This design was run with modified .lib files in place of the original ASAP7 PDK's. Gate delays, capacitances and power were changed (see the excerpt below), so these are not the results of the original ASAP7. The PDK's .lef, .gds and wire RC files are unchanged.

==> src/rtl/bram_stream_reader.sv <==
// bram_stream_reader: drains a dual-port RAM byte ring onto a valid/ready stream through a 3-entry skid buffer.
module bram_stream_reader #(
  parameter int ADDR_WIDTH = 11,
  parameter int DATA_WIDTH = 8
) (
  input  logic                  clk,
  input  logic                  reset_n,
  input  logic                  enable,
  input  logic                  flush,
  input  logic [ADDR_WIDTH:0]   wr_ptr,
  output logic [ADDR_WIDTH:0]   rd_ptr,
  output logic [ADDR_WIDTH:0]   avail,
  output logic [ADDR_WIDTH-1:0] ram_addr,
  input  logic [DATA_WIDTH-1:0] ram_data,
  output logic [DATA_WIDTH-1:0] out_data,
  output logic                  out_valid,
  input  logic                  out_ready
);
  logic [ADDR_WIDTH:0]   issue_ptr_q, issue_ptr_d, rd_ptr_q, rd_ptr_d;
  logic                  inflight_q, inflight_d;
  logic [DATA_WIDTH-1:0] buf_q [3];
  logic [DATA_WIDTH-1:0] buf_d [3];
  logic [1:0]            cnt_q, cnt_d, cnt_pop;
  logic                  issue, push, pop;
  assign avail     = wr_ptr - issue_ptr_q;
  assign ram_addr  = issue_ptr_q[ADDR_WIDTH-1:0];
  assign rd_ptr    = rd_ptr_q;
  assign out_valid = cnt_q != 2'd0;
  assign out_data  = buf_q[0];
  // Head stays in place when the last byte pops, so out_data holds its value while idle.
  always_comb begin
    pop         = out_valid & out_ready & ~flush;
    push        = inflight_q & ~flush;
    issue       = enable & ~flush & (avail != '0) & (({1'b0, cnt_q} + {2'b0, inflight_q}) < 3'd3);
    cnt_pop     = cnt_q - {1'b0, pop};
    buf_d       = buf_q;
    if (pop) begin
      buf_d[0] = cnt_q > 2'd1 ? buf_q[1] : buf_q[0];
      buf_d[1] = buf_q[2];
    end
    if (push)
      for (int i = 0; i < 3; i++)
        if (cnt_pop == i[1:0]) buf_d[i] = ram_data;
    cnt_d       = flush ? 2'd0 : cnt_pop + {1'b0, push};
    inflight_d  = issue;
    issue_ptr_d = flush ? wr_ptr : issue_ptr_q + {{ADDR_WIDTH{1'b0}}, issue};
    rd_ptr_d    = flush ? wr_ptr : rd_ptr_q + {{ADDR_WIDTH{1'b0}}, pop};
  end
  always_ff @(posedge clk) begin
    if (!reset_n) begin
      issue_ptr_q <= '0;
      rd_ptr_q    <= '0;
      inflight_q  <= 1'b0;
      cnt_q       <= 2'd0;
      buf_q       <= '{default: '0};
    end else begin
      issue_ptr_q <= issue_ptr_d;
      rd_ptr_q    <= rd_ptr_d;
      inflight_q  <= inflight_d;
      cnt_q       <= cnt_d;
      buf_q       <= buf_d;
    end
  end
endmodule

==> config.mk <==
export PLATFORM = asap7
export DESIGN_NAME = bram_stream_reader
export DESIGN_NICKNAME = d
export VERILOG_FILES = /design/src/rtl/bram_stream_reader.sv
export SDC_FILE = /design/constraint.sdc
export NUM_CORES = 1
export LEC_CHECK = 0
export ABC_AREA = 1
export BUFFER_PORTS_ARGS = -buffer_cell BUFx2_ASAP7_75t_R
export CAP_MARGIN = 5
export CELL_PAD_IN_SITES_DETAIL_PLACEMENT = 1
export CELL_PAD_IN_SITES_GLOBAL_PLACEMENT = 2
export CORE_MARGIN = 1
export CORE_UTILIZATION = 36
export CORNER = WC
export DETAILED_ROUTE_END_ITERATION = 10
export PLACE_DENSITY = 0.78
export SETUP_SLACK_MARGIN = 15.0
export SYNTH_ARGS = -nofsm -noshare
export SYNTH_HDL_FRONTEND = slang
export SYNTH_SLANG_ARGS = --single-unit
export WC_NLDM_LIB_FILES = /design/modified/asap7sc7p5t_AO_RVT_SS_nldm_211120.lib /design/modified/asap7sc7p5t_INVBUF_RVT_SS_nldm_220122.lib /design/modified/asap7sc7p5t_OA_RVT_SS_nldm_211120.lib /design/modified/asap7sc7p5t_SIMPLE_RVT_SS_nldm_211120.lib /design/modified/asap7sc7p5t_SEQ_RVT_SS_nldm_220123.lib
==> constraint.sdc <==
# times in ps, capacitances in fF
create_clock -name clk -period 450 [get_ports clk]
set_input_delay 22.5 -clock clk [delete_from_list [all_inputs] [get_ports clk]]
set_output_delay 22.5 -clock clk [all_outputs]
set_load 2 [all_outputs]
==> asap7_excerpts/config.mk <==
# Some lines of asap7/config.mk
# The design's config.mk overrides what is set with ?=.
export DONT_USE_CELLS          = *x1p*_ASAP7* *xp*_ASAP7*
export DONT_USE_CELLS          += SDF* ICG*
export IO_PLACER_H             ?= M4
export IO_PLACER_V             ?= M5
export MIN_ROUTING_LAYER       ?= M2
export MIN_CLK_ROUTING_LAYER   ?= M4
export MAX_ROUTING_LAYER       ?= M7
==> asap7_excerpts/tech.lef <==
# Some lines of asap7/lef/asap7_tech_1x_201209.lef
LAYER M2
  TYPE ROUTING ;
  DIRECTION HORIZONTAL ;
  WIDTH 0.018 ;
  PITCH 0.045 0.036 ;
END M2
LAYER M3
  TYPE ROUTING ;
  DIRECTION VERTICAL ;
  PITCH 0.036 ;
  WIDTH 0.018 ;
END M3
LAYER M4
  TYPE ROUTING ;
  DIRECTION HORIZONTAL ;
  PITCH 0.048 ;
  WIDTH 0.024 ;
END M4
LAYER M5
  TYPE ROUTING ;
  DIRECTION VERTICAL ;
  PITCH 0.048 ;
  WIDTH 0.024 ;
END M5
LAYER M6
  TYPE ROUTING ;
  DIRECTION HORIZONTAL ;
  PITCH 0.064 ;
  WIDTH 0.032 ;
END M6
LAYER M7
  TYPE ROUTING ;
  DIRECTION VERTICAL ;
  PITCH 0.064 ;
  WIDTH 0.032 ;
  TYPE ROUTING ;
  DIRECTION VERTICAL ;
END M7
# Some lines of asap7/lef/asap7sc7p5t_28_R_1x_220121a.lef
SITE asap7sc7p5t
  CLASS CORE ;
  SIZE 0.054 BY 0.270 ;
END asap7sc7p5t
==> asap7_excerpts/setRC.tcl <==
# Some lines of asap7/setRC.tcl
# kohm/um and fF/um, for estimates until the routed wires are extracted.
set_layer_rc -layer M2 -resistance 4.62311E-02 -capacitance 1.84542E-01
set_layer_rc -layer M3 -resistance 3.63251E-02 -capacitance 1.53955E-01
set_layer_rc -layer M4 -resistance 2.03083E-02 -capacitance 1.89434E-01
set_layer_rc -layer M5 -resistance 1.93005E-02 -capacitance 1.71593E-01
set_layer_rc -layer M6 -resistance 1.18619E-02 -capacitance 1.76146E-01
set_layer_rc -layer M7 -resistance 1.25311E-02 -capacitance 1.47030E-01
set_wire_rc -signal -resistance 3.23151E-02 -capacitance 1.73323E-01
set_wire_rc -clock -resistance 5.13971E-02 -capacitance 1.44549E-01
==> asap7_excerpts/modified/cells.lib <==
/* modified .lib: these are not the original PDK's values */
/* An excerpt, not the whole library; the values are the modified ones that the flow read. It holds,
   for a selection of cell families, the type with the most instances after synthesis (run 1). It
   also covers part of the worst setup path after layout (run 1). Delay tables are given for some
   arcs of that path, cut to the rows and columns near its slews and loads. Where several tables fit
   an arc's edges, the slowest sets its delay; tables that set no delay on this path are left out.
   The other tables are samples, cut to their first index points. Units and nominal conditions, the
   same in each file, are given once. Everything else is left out. */
/* /design/modified/asap7sc7p5t_AO_RVT_SS_nldm_211120.lib (modified) */
library (asap7sc7p5t_AO_RVT_SS_nldm_211120) {
  delay_model : table_lookup;
  capacitive_load_unit (1,ff);
  leakage_power_unit : "1pW";
  time_unit : "1ps";
  voltage_unit : "1V";
  input_threshold_pct_fall : 50;
  input_threshold_pct_rise : 50;
  nom_voltage : 0.63;
  output_threshold_pct_fall : 50;
  output_threshold_pct_rise : 50;
  slew_lower_threshold_pct_fall : 10;
  slew_lower_threshold_pct_rise : 10;
  slew_upper_threshold_pct_fall : 90;
  slew_upper_threshold_pct_rise : 90;
  lu_table_template (delay_template_7x7_x1) {
    variable_1 : input_net_transition;
    variable_2 : total_output_net_capacitance;
  }
  cell (AO21x2_ASAP7_75t_R) {
    area : 0.10206;
    pin (Y) {
      direction : output;
      function : "(A1 * A2) + (B)";
      max_capacitance : 92.16;
      timing () {
        related_pin : "A2";
        timing_sense : positive_unate;
        timing_type : combinational;
        cell_rise (delay_template_7x7_x1) {
          index_1 ("10, 20");
          index_2 ("1.44, 2.88, 5.76");
          values ( \
            "23.4553, 27.8646, 35.5214", \
            "25.9309, 30.2814, 37.9395" \
          );
        }
      }
    }
    pin (A1) {
      direction : input;
      capacitance : 0.551;
    }
    pin (A2) {
      direction : input;
      capacitance : 0.566764;
    }
    pin (B) {
      direction : input;
      capacitance : 0.567408;
    }
  }
  cell (AOI21x1_ASAP7_75t_R) {
    area : 0.11664;
    leakage_power () {
      value : 1392.75;
    }
    pin (Y) {
      direction : output;
      function : "(!A1 * !B) + (!A2 * !B)";
      max_capacitance : 23.04;
    }
    pin (A1) {
      direction : input;
      capacitance : 1.10151;
    }
    pin (A2) {
      direction : input;
      capacitance : 0.947327;
    }
    pin (B) {
      direction : input;
      capacitance : 1.14099;
    }
  }
}
/* /design/modified/asap7sc7p5t_INVBUF_RVT_SS_nldm_220122.lib (modified) */
library (asap7sc7p5t_INVBUF_RVT_SS_nldm_211120) {
  lu_table_template (delay_template_7x7_x1) {
    variable_1 : input_net_transition;
    variable_2 : total_output_net_capacitance;
  }
  power_lut_template (power_template_7x7_x1) {
    variable_1 : input_transition_time;
    variable_2 : total_output_net_capacitance;
  }
  cell (BUFx2_ASAP7_75t_R) {
    area : 0.0729;
    leakage_power () {
      value : 2093.35;
    }
    pin (Y) {
      direction : output;
      function : "A";
      max_capacitance : 92.16;
    }
    pin (A) {
      direction : input;
      capacitance : 0.491305;
    }
  }
  cell (BUFx3_ASAP7_75t_R) {
    area : 0.08748;
    pin (Y) {
      direction : output;
      function : "A";
      max_capacitance : 92.16;
      timing () {
        related_pin : "A";
        timing_sense : positive_unate;
        timing_type : combinational;
        cell_rise (delay_template_7x7_x1) {
          index_1 ("10, 20, 40, 80");
          index_2 ("2.88, 5.76, 11.52");
          values ( \
            "16.0148, 19.9702, 27.4355", \
            "18.2175, 22.1674, 29.6301", \
            "22.1991, 26.1313, 33.5886", \
            "28.0151, 32.0512, 39.5655" \
          );
        }
      }
    }
    pin (A) {
      direction : input;
      capacitance : 0.570076;
    }
  }
  cell (INVx1_ASAP7_75t_R) {
    area : 0.04374;
    leakage_power () {
      value : 643.514;
    }
    pin (Y) {
      direction : output;
      function : "!A";
      max_capacitance : 46.08;
      timing () {
        related_pin : "A";
        timing_sense : negative_unate;
        timing_type : combinational;
        cell_fall (delay_template_7x7_x1) {
          index_1 ("5, 10, 20, 40");
          index_2 ("1.44, 2.88");
          values ( \
            "11.2905, 18.0517", \
            "13.0707, 19.8961", \
            "16.7453, 23.5309", \
            "22.8275, 30.9665" \
          );
        }
      }
      internal_power () {
        related_pin : "A";
        rise_power (power_template_7x7_x1) {
          index_1 ("5, 10");
          index_2 ("0.72, 1.44, 2.88");
          values ( \
            "0.0594446, 0.0603623, 0.0610146", \
            "0.0577453, 0.0590533, 0.0598223" \
          );
        }
      }
    }
    pin (A) {
      direction : input;
      capacitance : 0.654006;
    }
  }
}
/* /design/modified/asap7sc7p5t_OA_RVT_SS_nldm_211120.lib (modified) */
library (asap7sc7p5t_OA_RVT_SS_nldm_211120) {
  lu_table_template (delay_template_7x7_x1) {
    variable_1 : input_net_transition;
    variable_2 : total_output_net_capacitance;
  }
  cell (OA21x2_ASAP7_75t_R) {
    area : 0.10206;
    leakage_power () {
      value : 3668.65;
    }
    pin (Y) {
      direction : output;
      function : "(A1 * B) + (A2 * B)";
      max_capacitance : 92.16;
      timing () {
        related_pin : "A1";
        timing_sense : positive_unate;
        timing_type : combinational;
        cell_rise (delay_template_7x7_x1) {
          index_1 ("5, 10, 20");
          index_2 ("1.44, 2.88");
          values ( \
            "26.2717, 31.3196", \
            "27.6037, 32.6586", \
            "30.6072, 35.638" \
          );
        }
      }
    }
    pin (A1) {
      direction : input;
      capacitance : 0.441184;
    }
    pin (A2) {
      direction : input;
      capacitance : 0.466915;
    }
    pin (B) {
      direction : input;
      capacitance : 0.457183;
    }
  }
}
/* /design/modified/asap7sc7p5t_SIMPLE_RVT_SS_nldm_211120.lib (modified) */
library (asap7sc7p5t_SIMPLE_RVT_SS_nldm_211120) {
  lu_table_template (delay_template_7x7_x1) {
    variable_1 : input_net_transition;
    variable_2 : total_output_net_capacitance;
  }
  power_lut_template (power_template_7x7_x1) {
    variable_1 : input_transition_time;
    variable_2 : total_output_net_capacitance;
  }
  cell (AND3x1_ASAP7_75t_R) {
    area : 0.08748;
    leakage_power () {
      value : 1025.3;
    }
    pin (Y) {
      direction : output;
      function : "(A * B * C)";
      max_capacitance : 46.08;
      timing () {
        related_pin : "A";
        timing_sense : positive_unate;
        timing_type : combinational;
        cell_rise (delay_template_7x7_x1) {
          index_1 ("5, 10, 20");
          index_2 ("0.72, 1.44");
          values ( \
            "23.9486, 28.3052", \
            "24.8526, 29.1835", \
            "26.9248, 31.2684" \
          );
        }
      }
    }
    pin (A) {
      direction : input;
      capacitance : 0.438934;
    }
    pin (B) {
      direction : input;
      capacitance : 0.408906;
    }
    pin (C) {
      direction : input;
      capacitance : 0.408274;
    }
  }
  cell (FAx1_ASAP7_75t_R) {
    area : 0.20412;
    leakage_power () {
      value : 3362.66;
    }
    pin (CON) {
      direction : output;
      function : "(!A * !B) + (!A * !CI) + (!B * !CI)";
      max_capacitance : 46.08;
      timing () {
        related_pin : "CI";
        timing_sense : negative_unate;
        timing_type : combinational;
        when : "(!A * B)";
        cell_rise (delay_template_7x7_x1) {
          index_1 ("20, 40");
          index_2 ("1.44, 2.88");
          values ( \
            "36.9676, 53.5716", \
            "42.311, 59.0837" \
          );
        }
      }
    }
    pin (SN) {
      direction : output;
      function : "(A * B * !CI) + (A * !B * CI) + (!A * B * CI) + (!A * !B * !CI)";
      max_capacitance : 46.08;
    }
    pin (A) {
      direction : input;
      capacitance : 1.9;
    }
    pin (B) {
      direction : input;
      capacitance : 2.07894;
    }
    pin (CI) {
      direction : input;
      capacitance : 1.57759;
    }
  }
  cell (NAND2x1_ASAP7_75t_R) {
    area : 0.08748;
    leakage_power () {
      value : 1387.06;
    }
    pin (Y) {
      direction : output;
      function : "(!A) + (!B)";
      max_capacitance : 46.08;
      internal_power () {
        related_pin : "B";
        rise_power (power_template_7x7_x1) {
          index_1 ("5, 10, 20");
          index_2 ("0.72, 1.44, 2.88");
          values ( \
            "0.11148, 0.114967, 0.117504", \
            "0.106902, 0.111268, 0.114292", \
            "0.103347, 0.105702, 0.11011" \
          );
        }
      }
    }
    pin (A) {
      direction : input;
      capacitance : 1.01739;
    }
    pin (B) {
      direction : input;
      capacitance : 1.01689;
    }
  }
  cell (NAND3x1_ASAP7_75t_R) {
    area : 0.16038;
    pin (Y) {
      direction : output;
      function : "(!A) + (!B) + (!C)";
      max_capacitance : 46.08;
      timing () {
        related_pin : "C";
        timing_sense : negative_unate;
        timing_type : combinational;
        cell_fall (delay_template_7x7_x1) {
          index_1 ("80, 160");
          index_2 ("1.44, 2.88, 5.76, 11.52");
          values ( \
            "14.628, 18.5633, 25.6431, 38.5688", \
            "17.8497, 22.8781, 31.2576, 45.7474" \
          );
        }
      }
    }
    pin (A) {
      direction : input;
      capacitance : 1.32583;
    }
    pin (B) {
      direction : input;
      capacitance : 1.28822;
    }
    pin (C) {
      direction : input;
      capacitance : 1.23121;
    }
  }
  cell (NOR2x1_ASAP7_75t_R) {
    area : 0.08748;
    leakage_power () {
      value : 1109.07;
    }
    pin (Y) {
      direction : output;
      function : "(!A * !B)";
      max_capacitance : 46.08;
    }
    pin (A) {
      direction : input;
      capacitance : 0.968411;
    }
    pin (B) {
      direction : input;
      capacitance : 0.984324;
    }
  }
  cell (NOR3x1_ASAP7_75t_R) {
    area : 0.16038;
    pin (Y) {
      direction : output;
      function : "(!A * !B * !C)";
      max_capacitance : 46.08;
      timing () {
        related_pin : "A";
        timing_sense : negative_unate;
        timing_type : combinational;
        cell_rise (delay_template_7x7_x1) {
          index_1 ("20, 40");
          index_2 ("5.76, 11.52");
          values ( \
            "32.2791, 55.8282", \
            "35.8459, 59.3692" \
          );
        }
      }
    }
    pin (A) {
      direction : input;
      capacitance : 1.27375;
    }
    pin (B) {
      direction : input;
      capacitance : 1.23471;
    }
    pin (C) {
      direction : input;
      capacitance : 1.18824;
    }
  }
  cell (OR3x1_ASAP7_75t_R) {
    area : 0.08748;
    leakage_power () {
      value : 1021.48;
    }
    pin (Y) {
      direction : output;
      function : "(A) + (B) + (C)";
      max_capacitance : 46.08;
      timing () {
        related_pin : "A";
        timing_sense : positive_unate;
        timing_type : combinational;
        cell_rise (delay_template_7x7_x1) {
          index_1 ("5, 10");
          index_2 ("0.72, 1.44");
          values ( \
            "17.7107, 22.1975", \
            "19.3163, 23.8251" \
          );
        }
      }
    }
    pin (A) {
      direction : input;
      capacitance : 0.637048;
    }
    pin (B) {
      direction : input;
      capacitance : 0.592647;
    }
    pin (C) {
      direction : input;
      capacitance : 0.593252;
    }
  }
  cell (XOR2x2_ASAP7_75t_R) {
    area : 0.16038;
    leakage_power () {
      value : 2600.31;
    }
    pin (Y) {
      direction : output;
      function : "(A * !B) + (!A * B)";
      max_capacitance : 92.16;
      timing () {
        related_pin : "A";
        timing_sense : positive_unate;
        timing_type : combinational;
        when : "!B";
        cell_rise (delay_template_7x7_x1) {
          index_1 ("5, 10, 20");
          index_2 ("1.44, 2.88");
          values ( \
            "21.3818, 25.3338", \
            "22.3246, 26.2682", \
            "23.9487, 27.8922" \
          );
        }
      }
    }
    pin (A) {
      direction : input;
      capacitance : 0.703222;
    }
    pin (B) {
      direction : input;
      capacitance : 0.747959;
    }
  }
}
/* /design/modified/asap7sc7p5t_SEQ_RVT_SS_nldm_220123.lib (modified) */
library (asap7sc7p5t_SEQ_RVT_SS_nldm_220123) {
  lu_table_template (delay_template_7x7) {
    variable_1 : input_net_transition;
    variable_2 : total_output_net_capacitance;
  }
  power_lut_template (passive_power_template_7x1) {
    variable_1 : input_transition_time;
  }
  cell (DFFHQNx1_ASAP7_75t_R) {
    area : 0.2916;
    leakage_power () {
      value : 4281.61;
    }
    pin (QN) {
      direction : output;
      function : "IQN";
      max_capacitance : 46.08;
      timing () {
        related_pin : "CLK";
        timing_sense : non_unate;
        timing_type : rising_edge;
        cell_rise (delay_template_7x7) {
          index_1 ("10, 20, 40");
          index_2 ("0.72, 1.44, 2.88");
          values ( \
            "60.8024, 67.3694, 78.1349", \
            "63.9674, 70.5301, 81.2916", \
            "69.8144, 76.3766, 87.1378" \
          );
        }
      }
    }
    pin (CLK) {
      direction : input;
      capacitance : 0.375176;
      internal_power () {
        when : "(!D * !QN)";
        fall_power (passive_power_template_7x1) {
          index_1 ("5, 10, 20");
          values ( \
            "0.261755, 0.260535, 0.258159" \
          );
        }
      }
    }
    pin (D) {
      direction : input;
      capacitance : 0.44077;
    }
    ff (IQN,IQNN) {
      clocked_on : "CLK";
      next_state : "!D";
    }
  }
}
Results with the modified .lib:
Use of the excerpt's cells after synthesis (run 1):

Cells by type
* NAND2x1: count 90, area 7.873 um2
* INVx1: count 82, area 3.587 um2
* DFFHQNx1: count 51, area 14.872 um2
* BUFx2: count 38, area 2.770 um2
* NOR2x1: count 33, area 2.887 um2
* OA21x2: count 30, area 3.062 um2
* AOI21x1: count 24, area 2.799 um2
* NAND3x1: count 17, area 2.726 um2
* AND3x1: count 15, area 1.312 um2
* XOR2x2: count 12, area 1.925 um2
* BUFx3: count 4, area 0.350 um2
* OR3x1: count 4, area 0.350 um2
* NOR3x1: count 2, area 0.321 um2
* AO21x2: count 2, area 0.204 um2
* FAx1: count 1, area 0.204 um2
* types not in the excerpt (20): count 89, area 10.366 um2
* total: count 494, area 55.608 um2

Worst setup path after layout (run 1), arc by arc:

Extracted parasitics: loads include the wires, and delays are computed at the effective capacitance, not at the whole load.

* path kind: flip-flop to flip-flop
* clock arrival at the launching flip-flop: 47.2 ps

Arc by arc
* DFFHQNx1: timing arc CLK to QN, edge in and out rise to rise, input wire delay 0.0 ps, slew at the input 23.9 ps, fanout 1, load 0.61 fF, arc delay 64.1 ps, arrival at the output 111.3 ps
* BUFx3: timing arc A to Y, edge in and out rise to rise, input wire delay 0.0 ps, slew at the input 22.1 ps, fanout 3, load 3.65 fF, arc delay 19.5 ps, arrival at the output 130.8 ps
* INVx3: timing arc A to Y, edge in and out rise to fall, input wire delay 0.3 ps, slew at the input 14.3 ps, fanout 2, load 1.71 fF, arc delay 9.8 ps, arrival at the output 141.0 ps
* NAND2x1: timing arc A to Y, edge in and out fall to rise, input wire delay 0.2 ps, slew at the input 9.4 ps, fanout 2, load 1.87 fF, arc delay 12.3 ps, arrival at the output 153.5 ps
* INVx1: timing arc A to Y, edge in and out rise to fall, input wire delay 0.1 ps, slew at the input 18.8 ps, fanout 1, load 1.66 fF, arc delay 17.3 ps, arrival at the output 170.8 ps
* FAx1: timing arc CI to CON, edge in and out fall to rise, input wire delay 0.1 ps, slew at the input 20.6 ps, fanout 2, load 2.29 fF, arc delay 46.8 ps, arrival at the output 217.8 ps
* NAND3x1: timing arc C to Y, edge in and out rise to fall, input wire delay 0.2 ps, slew at the input 84.3 ps, fanout 3, load 3.93 fF, arc delay 21.2 ps, arrival at the output 239.1 ps
* NAND2x1: timing arc B to Y, edge in and out fall to rise, input wire delay 0.3 ps, slew at the input 26.1 ps, fanout 2, load 2.22 fF, arc delay 15.0 ps, arrival at the output 254.5 ps
* NAND2x1: timing arc B to Y, edge in and out rise to fall, input wire delay 0.2 ps, slew at the input 22.8 ps, fanout 2, load 2.47 fF, arc delay 11.5 ps, arrival at the output 266.2 ps
* NAND2x1: timing arc B to Y, edge in and out fall to rise, input wire delay 0.2 ps, slew at the input 15.3 ps, fanout 2, load 2.50 fF, arc delay 14.0 ps, arrival at the output 280.4 ps
* NAND2x1: timing arc B to Y, edge in and out rise to fall, input wire delay 0.3 ps, slew at the input 25.7 ps, fanout 2, load 2.57 fF, arc delay 12.2 ps, arrival at the output 293.0 ps
* NAND2x1: timing arc B to Y, edge in and out fall to rise, input wire delay 0.2 ps, slew at the input 16.1 ps, fanout 1, load 1.08 fF, arc delay 9.4 ps, arrival at the output 302.6 ps
* NAND2x1: timing arc B to Y, edge in and out rise to fall, input wire delay 0.1 ps, slew at the input 13.8 ps, fanout 1, load 2.21 fF, arc delay 9.4 ps, arrival at the output 312.1 ps
* NAND2x2: timing arc B to Y, edge in and out fall to rise, input wire delay 0.2 ps, slew at the input 13.5 ps, fanout 2, load 2.52 fF, arc delay 9.6 ps, arrival at the output 321.9 ps
* NOR2x2: timing arc A to Y, edge in and out rise to fall, input wire delay 0.3 ps, slew at the input 14.6 ps, fanout 1, load 2.36 fF, arc delay 11.3 ps, arrival at the output 333.5 ps
* NAND3x2: timing arc C to Y, edge in and out fall to rise, input wire delay 0.2 ps, slew at the input 12.7 ps, fanout 2, load 3.94 fF, arc delay 16.2 ps, arrival at the output 349.9 ps
* NAND3x2: timing arc A to Y, edge in and out rise to fall, input wire delay 0.3 ps, slew at the input 24.0 ps, fanout 6, load 6.92 fF, arc delay 14.1 ps, arrival at the output 364.2 ps
* NOR3x1: timing arc A to Y, edge in and out fall to rise, input wire delay 0.5 ps, slew at the input 22.4 ps, fanout 5, load 6.17 fF, arc delay 33.9 ps, arrival at the output 398.7 ps
* NAND2x1: timing arc B to Y, edge in and out rise to fall, input wire delay 1.2 ps, slew at the input 64.9 ps, fanout 2, load 2.50 fF, arc delay 17.3 ps, arrival at the output 417.2 ps
* NAND2x1: timing arc B to Y, edge in and out fall to rise, input wire delay 0.1 ps, slew at the input 20.6 ps, fanout 1, load 0.77 fF, arc delay 9.2 ps, arrival at the output 426.6 ps
* AO21x2: timing arc A2 to Y, edge in and out rise to rise, input wire delay 0.1 ps, slew at the input 10.9 ps, fanout 1, load 0.49 fF, arc delay 20.8 ps, arrival at the output 447.4 ps

* data arrival time: 447.4 ps
* data required time: 483.7 ps
* setup slack: 36.2 ps

Results with the modified .lib:
==> impl_metrics.ini, run 1 <==
[outcome]
outcome = finished, final reports clean

[final_layout]
ff_latch_area_um2 = 14.87
diodes = 0
drive_gt1_share_pct = 32.97
final_cell_area_um2 = 61.88
n_fill_cell = 1033
syn2layout_area_growth_pct = 11.27
multi_input_area_um2 = 33.33
finish.utilization_pct = 41.18
final_nets = 569

[setup_path]
path_cells = BUFx3 > INVx3 > NAND2x1 > INVx1 > FAx1 > NAND3x1 > NAND2x1 > NAND2x1 > NAND2x1 > NAND2x1 > NAND2x1 > NAND2x1 > NAND2x2 > NOR2x2 > NAND3x2 > NAND3x2 > NOR3x1 > NAND2x1 > NAND2x1 > AO21x2
crit_top_cell = NAND2x1
cp_max_fo = 6
cp-end-kind = register
path_class = register to register
worst-path-buf-inv = 3
cp.required_ps = 484
slowest_stage = DFFHQNx1
path_delay_family = simple AND/OR/NAND/NOR gates
worstSetupStartpointType = register
crit_arrival_ps = 447
critPathMaxStageDelay_ps = 64

[clocking]
clkSinkCount = 51
insertion_delay_ps = 47
clockBufferDepth = 2
clk_pin_slew_worst_paths_ps = 24
cts_tree = built
cts-resized-gates = 0
cts-buffers-inserted = 5
cts.htree.levels = 2
clockRootBuffer = BUFx4

[detailed_routing]
drtIter0Drc = 65
wire_per_inst_um = 1.836
viasPerCell = 6.216
vias = 3935
drcViolationCount = 0
drt-total-wl_um = 1162
firstDrtPassIters = 2
ant_nets = 0

[place]
place_ws_ps = 19.79
gp_congestion = 0.5523
dp_hpwl_um = 939.8
io_buffer_count = 68
dpl_cell_area_um2 = 60.57

[power]
p_switching_uw = 78.81
p_seq_share_pct = 37.7
combPwrFrac_pct = 38.6
irDropWorstVdd_uv = 864.0
clkPwrFrac_pct = 23.6
p_sw_share_pct = 44.22
power.density_nw_per_um2 = 2880
total_power_uw = 178.2
power_leakage_uw = 0.8244
p_int_uw = 98.60

[die]
core_um2 = 150.2
die_x_um = 14.43
ios = 69
initial_core_util_pct = 37.01
rows = 45
die_h_um = 14.43
die_area_um2 = 208.2

[sta]
hold_violations = 0
finalCriticalPeriod_ps = 413.8
relSlewSlack_pct = 61.84
fin_ws_ps = 36.23
period_share_pct = 91.95
finClkSkew_ps = 3.290
finalSetupViolCount = 0
timing.setup.tns_ps = 0
max_freq_mhz = 2417
rsz0062_at_grt = no
worst_pin_slew_ps = 122.1
drv_slew = 0

[global_routing]
grt_max_degree = 33
grt_pass1_wl_um = 1887
grt_pass1_vias = 3949
grtUsageTotal_pct = 6.914
gr-total-overflow = 0

[synthesis]
synth_nets = 520
syn_avg_cell_area_um2 = 0.1126
synth.yosys.seq_area_share_pct = 26.74
synthCells = 494
synthesis.area_um2 = 55.61
synth_seq_cells = 51
yosys_warnings = 1
ys_types = 35

[run]
max_cap_viol_count = 0

[min_path]
hp-class = input port to register
## metrics by stage
stage	std cells	hold slack, ps
finish	633	2.119
global placement	617	50.48
floorplan	494	26.85
CTS	628	0.3575
detailed placement	617	51.73
global route	633	0.1492
## worst register-to-register path, delay by kind of cell, from the launching register on
family          cells  stage delay, ps
buf+inv             3              47
fa+ha+maj           1              47
simple gates       15             221
flops               1              64
compound gates      1              21
## per-layer routing
metal	up-vias	global-route usage, %	wire length [um]
M1	1614	-	-
M2	2162	16.47	526
M3	122	13.53	542
M4	37	1.924	60
M5	0	1.611	32
M6	0	0	0
M7	-	0	0
## layout make-up
type	count	area share, %
clock buffers	6	0.9425
clock inverters	1	0.09425
inverters	88	6.456
multi-input cells	311	53.86
flip-flops and latches	51	24.03
well taps	90	4.241
repair buffers	86	10.37
## cells by family after synthesis
group	count (synthesis)	share of synthesized area [%]
simple gates	184	33.04
fa+ha+maj	2	0.6030
xor+xnor	18	5.244
buf+inv	132	13.32
compound gates	107	21.05
flops	51	26.74
## registers in the layout, summed over array words and instances, names as in the netlist
register     flops
buf_q           16
cnt_q            2
inflight_q       1
issue_ptr_q     12
out_data         8
rd_ptr          12
## cells in the mapped netlist
| cell type | number | area (um^2) |
|---|---|---|
| AO21x1 | 21 | 1.837 |
| NOR2x2 | 5 | 0.7290 |
| FAx1 | 1 | 0.2041 |
| DFFHQNx1 | 51 | 14.87 |
| XNOR2x1 | 2 | 0.3499 |
| OAI22x1 | 10 | 1.458 |
| INVx1 | 82 | 3.587 |
| NAND2x2 | 2 | 0.2916 |
| OA21x2 | 30 | 3.062 |
| AO22x1 | 1 | 0.1312 |
| INVx4 | 1 | 0.08748 |
| OR3x1 | 4 | 0.3499 |
| AND3x2 | 1 | 0.1021 |
| MAJx2 | 1 | 0.1312 |
| BUFx3 | 4 | 0.3499 |
| AND2x4 | 1 | 0.1458 |
| AND3x1 | 15 | 1.312 |
| XNOR2x2 | 4 | 0.6415 |
| NOR2x1 | 33 | 2.887 |
| AOI21x1 | 24 | 2.799 |
| NAND2x1 | 90 | 7.873 |
| NAND3x1 | 17 | 2.726 |
| OA211x2 | 8 | 0.9331 |
| AO21x2 | 2 | 0.2041 |
| BUFx2 | 38 | 2.770 |
| AND2x2 | 11 | 0.9623 |
| AO32x1 | 4 | 0.4666 |
| BUFx6f | 2 | 0.2916 |
| XOR2x2 | 12 | 1.925 |
| NAND3x2 | 2 | 0.5832 |
| INVx2 | 3 | 0.1750 |
| INVx3 | 2 | 0.1458 |
| NOR3x1 | 2 | 0.3208 |
| OAI21x1 | 7 | 0.8165 |
| OR2x2 | 1 | 0.08748 |
## cells in the final DEF, fill, tap and decap left out
cell and count:
OR2x2 1, NOR3x1 2, MAJx2 1, AOI21x1 24, BUFx2 77, NAND3x2 2, NOR2x1 33, XOR2x2 12
INVx4 1, INVx1 82, DFFHQNx1 51, AND3x1 15, OAI22x1 10, NAND2x1 90, OA211x2 8, AND2x2 11
AND2x4 1, AND3x2 1, BUFx3 10, NAND3x1 17, INVx2 4, NAND2x2 2, AO21x2 2, AO21x1 21
AO22x1 1, FAx1 1, OAI21x1 7, INVx3 2, XNOR2x2 4, BUFx4 5, OR3x1 4, NOR2x2 5
OA21x2 30, XNOR2x1 2, AO32x1 4
## what timing repair did
item	CTS	global route
setup endpoints to repair	0	8
endpoints found under the hold margin	7	6
hold buffers	4	4
setup buffers	0	1
## worst paths after layout
check	start	to	slack, ps	cells after the start
hold / removal	ram_data[2]	buf_q[10]	2	2
setup / recovery	issue_ptr_q[0]	issue_ptr_q[8]	36	20
hold reg to reg	rd_ptr[7]	rd_ptr[7]	82	2
setup reg to reg	issue_ptr_q[0]	issue_ptr_q[8]	36	20
## power groups by stage
stage                     sequential (uW)  clock (uW)  combinational, uW
after global routing                 67.5        46.0               73.1
after global placement               69.3           0               67.9
after floorplan                      68.7           0               53.8
after detailed placement             69.4           0               68.5
after CTS                            67.5        42.7               69.2
final                                67.3        42.1               68.9
No activity file was read; power rests on OpenSTA's default activity.
==> inputs of run 2 (changes only) <==
PLACE_DENSITY = not set   (was 0.78)
PLACE_DENSITY_LB_ADDON = 0.3   (was not set)
Results with the modified .lib:
==> impl_metrics.ini, run 2 (synthesis results as in run 1) <==
[clocking]
clk_pin_slew_worst_paths_ps = 23
cts.htree.levels = 2
cts-buffers-inserted = 5
cts_tree = built
clkSinkCount = 51
clockRootBuffer = BUFx4
insertion_delay_ps = 47
clockBufferDepth = 2

[sta]
finalSetupViolCount = 0
fin_ws_ps = 36.31
finalCriticalPeriod_ps = 413.7
rsz0062_at_grt = no
hold_violations = 0
max_freq_mhz = 2417
worst_pin_slew_ps = 119.6
period_share_pct = 91.93
timing.setup.tns_ps = 0
drv_slew = 0
finClkSkew_ps = 2.721
relSlewSlack_pct = 62.62

[global_routing]
grtUsageTotal_pct = 6.921
grt_pass1_wl_um = 1897
grt_max_degree = 33
grt_pass1_vias = 3913
gr-total-overflow = 0

[detailed_routing]
viasPerCell = 6.126
ant_nets = 0
vias = 3902
wire_per_inst_um = 1.818
firstDrtPassIters = 3
drt-total-wl_um = 1158
drtIter0Drc = 51
drcViolationCount = 0

[final_layout]
final_cell_area_um2 = 62.43
final_cell_mix = 90 x NAND2x1, 82 x INVx1, 79 x BUFx2
diodes = 0
drive_gt1_share_pct = 33.46
largest_reg_flops = 16
regMostFlops = buf_q
final_nets = 573
syn2layout_area_growth_pct = 12.27
layout_commonest_cell = NAND2x1

[run]
max_cap_viol_count = 0

[die]
core_um2 = 150.2
rows = 45
initial_core_util_pct = 37.01
die_area_um2 = 208.2
die_h_um = 14.43
die_x_um = 14.43
ios = 69

[setup_path]
slowest_stage = DFFHQNx1
cp_max_fo = 6
worstSetupStartpointType = register
cp.required_ps = 482
path_cells = BUFx3 > INVx3 > NAND2x1 > INVx1 > FAx1 > NAND3x1 > NAND2x1 > NAND2x1 > NAND2x1 > NAND2x1 > NAND2x1 > NAND2x1 > NAND2x2 > NOR2x2 > NAND3x2 > NAND3x2 > INVx1 > NAND2x1 > NAND2x1 > AO21x1 > AOI21x1
critPathMaxStageDelay_ps = 64
crit_arrival_ps = 446
cp-end-kind = register
path_class = register to register
crit_top_cell = NAND2x1

[place]
dp_hpwl_um = 924.4
gp_congestion = 0.5522
io_buffer_count = 68
place_ws_ps = 20.89
dpl_cell_area_um2 = 60.65

[power]
power.density_nw_per_um2 = 2971
power_leakage_uw = 0.8361
irDropWorstVdd_uv = 806.2

[min_path]
hp-class = input port to register

[outcome]
outcome = finished, final reports clean
[run 2: cell types whose count changed in the layout (fill, tap and decap cells not counted), sizes merged]
| cell | delta |
|---|---|
| BUF | +5 |
| INV | -1 |
[run 2: path summary, 6_finish.rpt]
| kind | startpoint | end | slack [ps] | cells after the start |
|---|---|---|---|---|
| worst max register to register | issue_ptr_q[0] | issue_ptr_q[1] | 36 | 21 |
| worst min register to register | rd_ptr[7] | rd_ptr[7] | 84 | 2 |
| worst max-delay path | issue_ptr_q[0] | issue_ptr_q[1] | 36 | 21 |
| worst min-delay path | wr_ptr[4] | issue_ptr_q[4] | 1 | 3 |
[run 2: power breakdown]
part	switching (uW)	internal (uW)
Sequential	3.11	63.7
Combinational	45.9	22.9
Clock	29.3	19.7
[run 2: per-layer routing]
metal | global-route usage [%] | routed length, um
M2 | 16.82 | 544
M3 | 13.20 | 516
M5 | 1.611 | 33
M7 | 0 | 0
M4 | 2.056 | 63
M6 | 0 | 0
[run 2: area by class of cell]
cell class | instances | area [um^2]
clock buffers | 7 | 0.8894
fillers | 1026 | 87.82
inverters | 88 | 3.995
multi-input cells | 311 | 33.33
flip-flops and latches | 51 | 14.87
well taps | 90 | 2.624
repair buffers | 90 | 6.721
[run 2: repair_timing]
action,4_1_cts,5_1_grt
endpoints found under the hold margin,6,8
hold buffers,4,7
setup buffers,0,1
setup endpoints to repair,0,8
gates resized for setup,0,0
[run 2: worst max-delay path, delay by kind of cell (launching register included)]
family	cells	cell delay, ps
fa+ha+maj	1	36
simple gates	14	187
buf+inv	4	70
compound gates	2	38
flops	1	64
[run 2: metrics by stage]
| step | utilization [%] | hold slack [ps] | cells | power (uW) |
|---|---|---|---|---|
| after global routing | 41.55 | 0.1505 | 637 | 194.9 |
| final | 41.55 | 1.112 | 637 | 185.5 |
| after CTS | 41.15 | 0.2305 | 629 | 187.5 |
| after detailed placement | 40.37 | 50.18 | 618 | 138.1 |
| after floorplan | - | 26.85 | 494 | 122.4 |
| after global placement | 40.37 | 49.91 | 618 | 137.6 |
==> inputs of run 3 (changes only) <==
CELL_PAD_IN_SITES_GLOBAL_PLACEMENT = 1   (was 2)
CORE_UTILIZATION = 44   (was 36)
GPL_TIMING_DRIVEN = 1   (was not set)
Results with the modified .lib:
==> impl_metrics.ini, run 3 (synthesis results as in run 1) <==
[detailed_routing]
dr_wl_m3_um = 516
wl_m2_um = 506
viasPerCell = 6.226
drtIter0Drc = 60
m4_length_um = 57
drt-total-wl_um = 1108
drcViolationCount = 0
vias = 3935
wire_per_inst_um = 1.753
ant_nets = 0
firstDrtPassIters = 3

[outcome]
outcome = finished, final reports clean

[final_layout]
final_cell_mix = 89 x NAND2x1, 81 x INVx1, 77 x BUFx2
instances_no_fill = 632
regMostFlops = buf_q
diodes = 0
layout_commonest_cell = NAND2x1
largest_reg_flops = 16
multi_input_area_um2 = 33.39
syn2layout_area_growth_pct = 12.56
ff_latch_area_um2 = 14.87
final_nets = 575
drive_gt1_share_pct = 34.18
n_fill_cell = 921

[sta]
timing.setup.tns_ps = 0
finClkSkew_ps = 3.186
period_share_pct = 93.07
worst_pin_slew_ps = 124.9
max_freq_mhz = 2388
finalCriticalPeriod_ps = 418.8
finalSetupViolCount = 0
relSlewSlack_pct = 60.96
drv_slew = 0
holdWs_ps = 0.2671
rsz0062_at_grt = yes
hold_violations = 0
fin_ws_ps = 31.17

[setup_path]
r2r_end = issue_ptr_q[5]
path_class = register to register
cp_max_fo = 6
worstSetupStartpointType = register
rrSetupSlack_ps = 31
r2r_cells = 21
cp.required_ps = 481
crit_arrival_ps = 450
cp-end-kind = register
worstReg2RegStart = issue_ptr_q[0]

[power]
irDropWorstVdd_uv = 1272
p_sw_share_pct = 42.33
total_power_uw = 186.7
clkPwrFrac_pct = 26.7
power_leakage_uw = 0.8515
p_int_uw = 106.8
combPwrFrac_pct = 37.1
p_switching_uw = 79.02
power.density_nw_per_um2 = 2982
p_seq_share_pct = 36.2

[die]
ios = 69
die_h_um = 13.24
core_um2 = 123.7
die_x_um = 13.24
initial_core_util_pct = 44.94
rows = 41
die_area_um2 = 175.3

[place]
place_ws_ps = 20.95
placed_cells = 608
io_buffer_count = 68
gp_congestion = 0.5293
dp_hpwl_um = 878.9

[global_routing]
busiest_layer = M2
use_m3_pct = 14.82
m2_usage_pct = 19.06
grt_pass1_wl_um = 1809
m4_usage_pct = 2.091
grtUsageTotal_pct = 7.674
grt_pass1_vias = 3892
gr-total-overflow = 0
grt_max_degree = 33

[clocking]
insertion_delay_ps = 47
clk_pin_slew_worst_paths_ps = 24
clkSinkCount = 51
clockBufferDepth = 2
cts_tree = built
cts.htree.levels = 2
clockRootBuffer = BUFx4
cts-buffers-inserted = 5

[run]
max_cap_viol_count = 0

[min_path]
hold_end = rd_ptr[3]
hold_path_depth = 3
hp-class = input port to register
hp-start = wr_ptr[3]
## run 3: cell types whose count changed in the layout (fill, tap and decap cells not counted)
cell / delta
BUFx2: -2
BUFx3: +3
BUFx6f: +1
INVx1: -1
INVx2: +2
NAND2x1: -1
NAND2x2: +1
## run 3: worst max-delay path, cell delays in order, from the launching register on
cell and delay [ps]:
DFFHQNx1 86, INVx3 22, NAND2x2 9, INVx2 13, FAx1 21, BUFx3 21, NAND3x1 20, NAND2x1 12
BUFx3 16, NAND2x1 8, NAND2x1 9, NAND3x1 13, NOR2x1 13, NAND2x1 9, NOR2x1 16, NAND3x2 15
NAND3x2 14, NOR2x2 18, BUFx6f 17, NAND2x1 7, AND2x2 22, OAI22x1 16
## run 3: timing repair
| action | in CTS | in global routing |
|---|---|---|
| endpoints found under the hold margin | 11 | 2 |
| setup endpoints to repair | 0 | 9 |
| gates resized for setup | 0 | 2 |
| setup buffers | 0 | 7 |
| hold buffers | 7 | 2 |
## run 3: cell type report
type                       count  area share (%)
clock buffer                   7           1.421
clock inverter                 1         0.09317
inverter                      88           6.406
multi-input combinational    311           53.34
sequential                    51           23.76
tap                           82           3.820
timing repair buffer          92           11.16
## run 3: how the worst max path moves through the flow
stage	cells after the start	from	end	slack (ps)
finish	21	issue_ptr_q[0]	issue_ptr_q[5]	31
global route	20	issue_ptr_q[0]	issue_ptr_q[8]	10
CTS	20	issue_ptr_q[0]	issue_ptr_q[10]	22
detailed placement	20	issue_ptr_q[0]	issue_ptr_q[10]	21
global placement	20	issue_ptr_q[0]	issue_ptr_q[10]	32
floorplan	20	issue_ptr_q[0]	issue_ptr_q[10]	30
## run 3: metrics by stage
stage	cell area (um^2)	util [%]
finish	62.59	50.58
floorplan	55.61	-
detailed placement	60.24	48.69
CTS	61.70	49.86
global route	62.59	50.58
global placement	60.24	48.69
## run 3: power groups by stage
| stage | Combinational (uW) | Clock (uW) | Sequential (uW) |
|---|---|---|---|
| 2_1_floorplan | 53.8 | 0 | 68.7 |
| 3_3_place_gp | 67.3 | 0 | 69.4 |
| 3_5_place_dp | 68.1 | 0 | 69.5 |
| 4_1_cts | 68.9 | 51.1 | 67.6 |
| 5_1_grt | 73.7 | 53.9 | 67.8 |
| 6_report | 69.2 | 49.9 | 67.5 |
## run 3: routing by layer
metal,part of all wire [%],vias up
M1,-,1628
M2,46,2129
M3,47,139
M4,5.1,39
M5,2.3,0
M6,0,0
M7,0,-
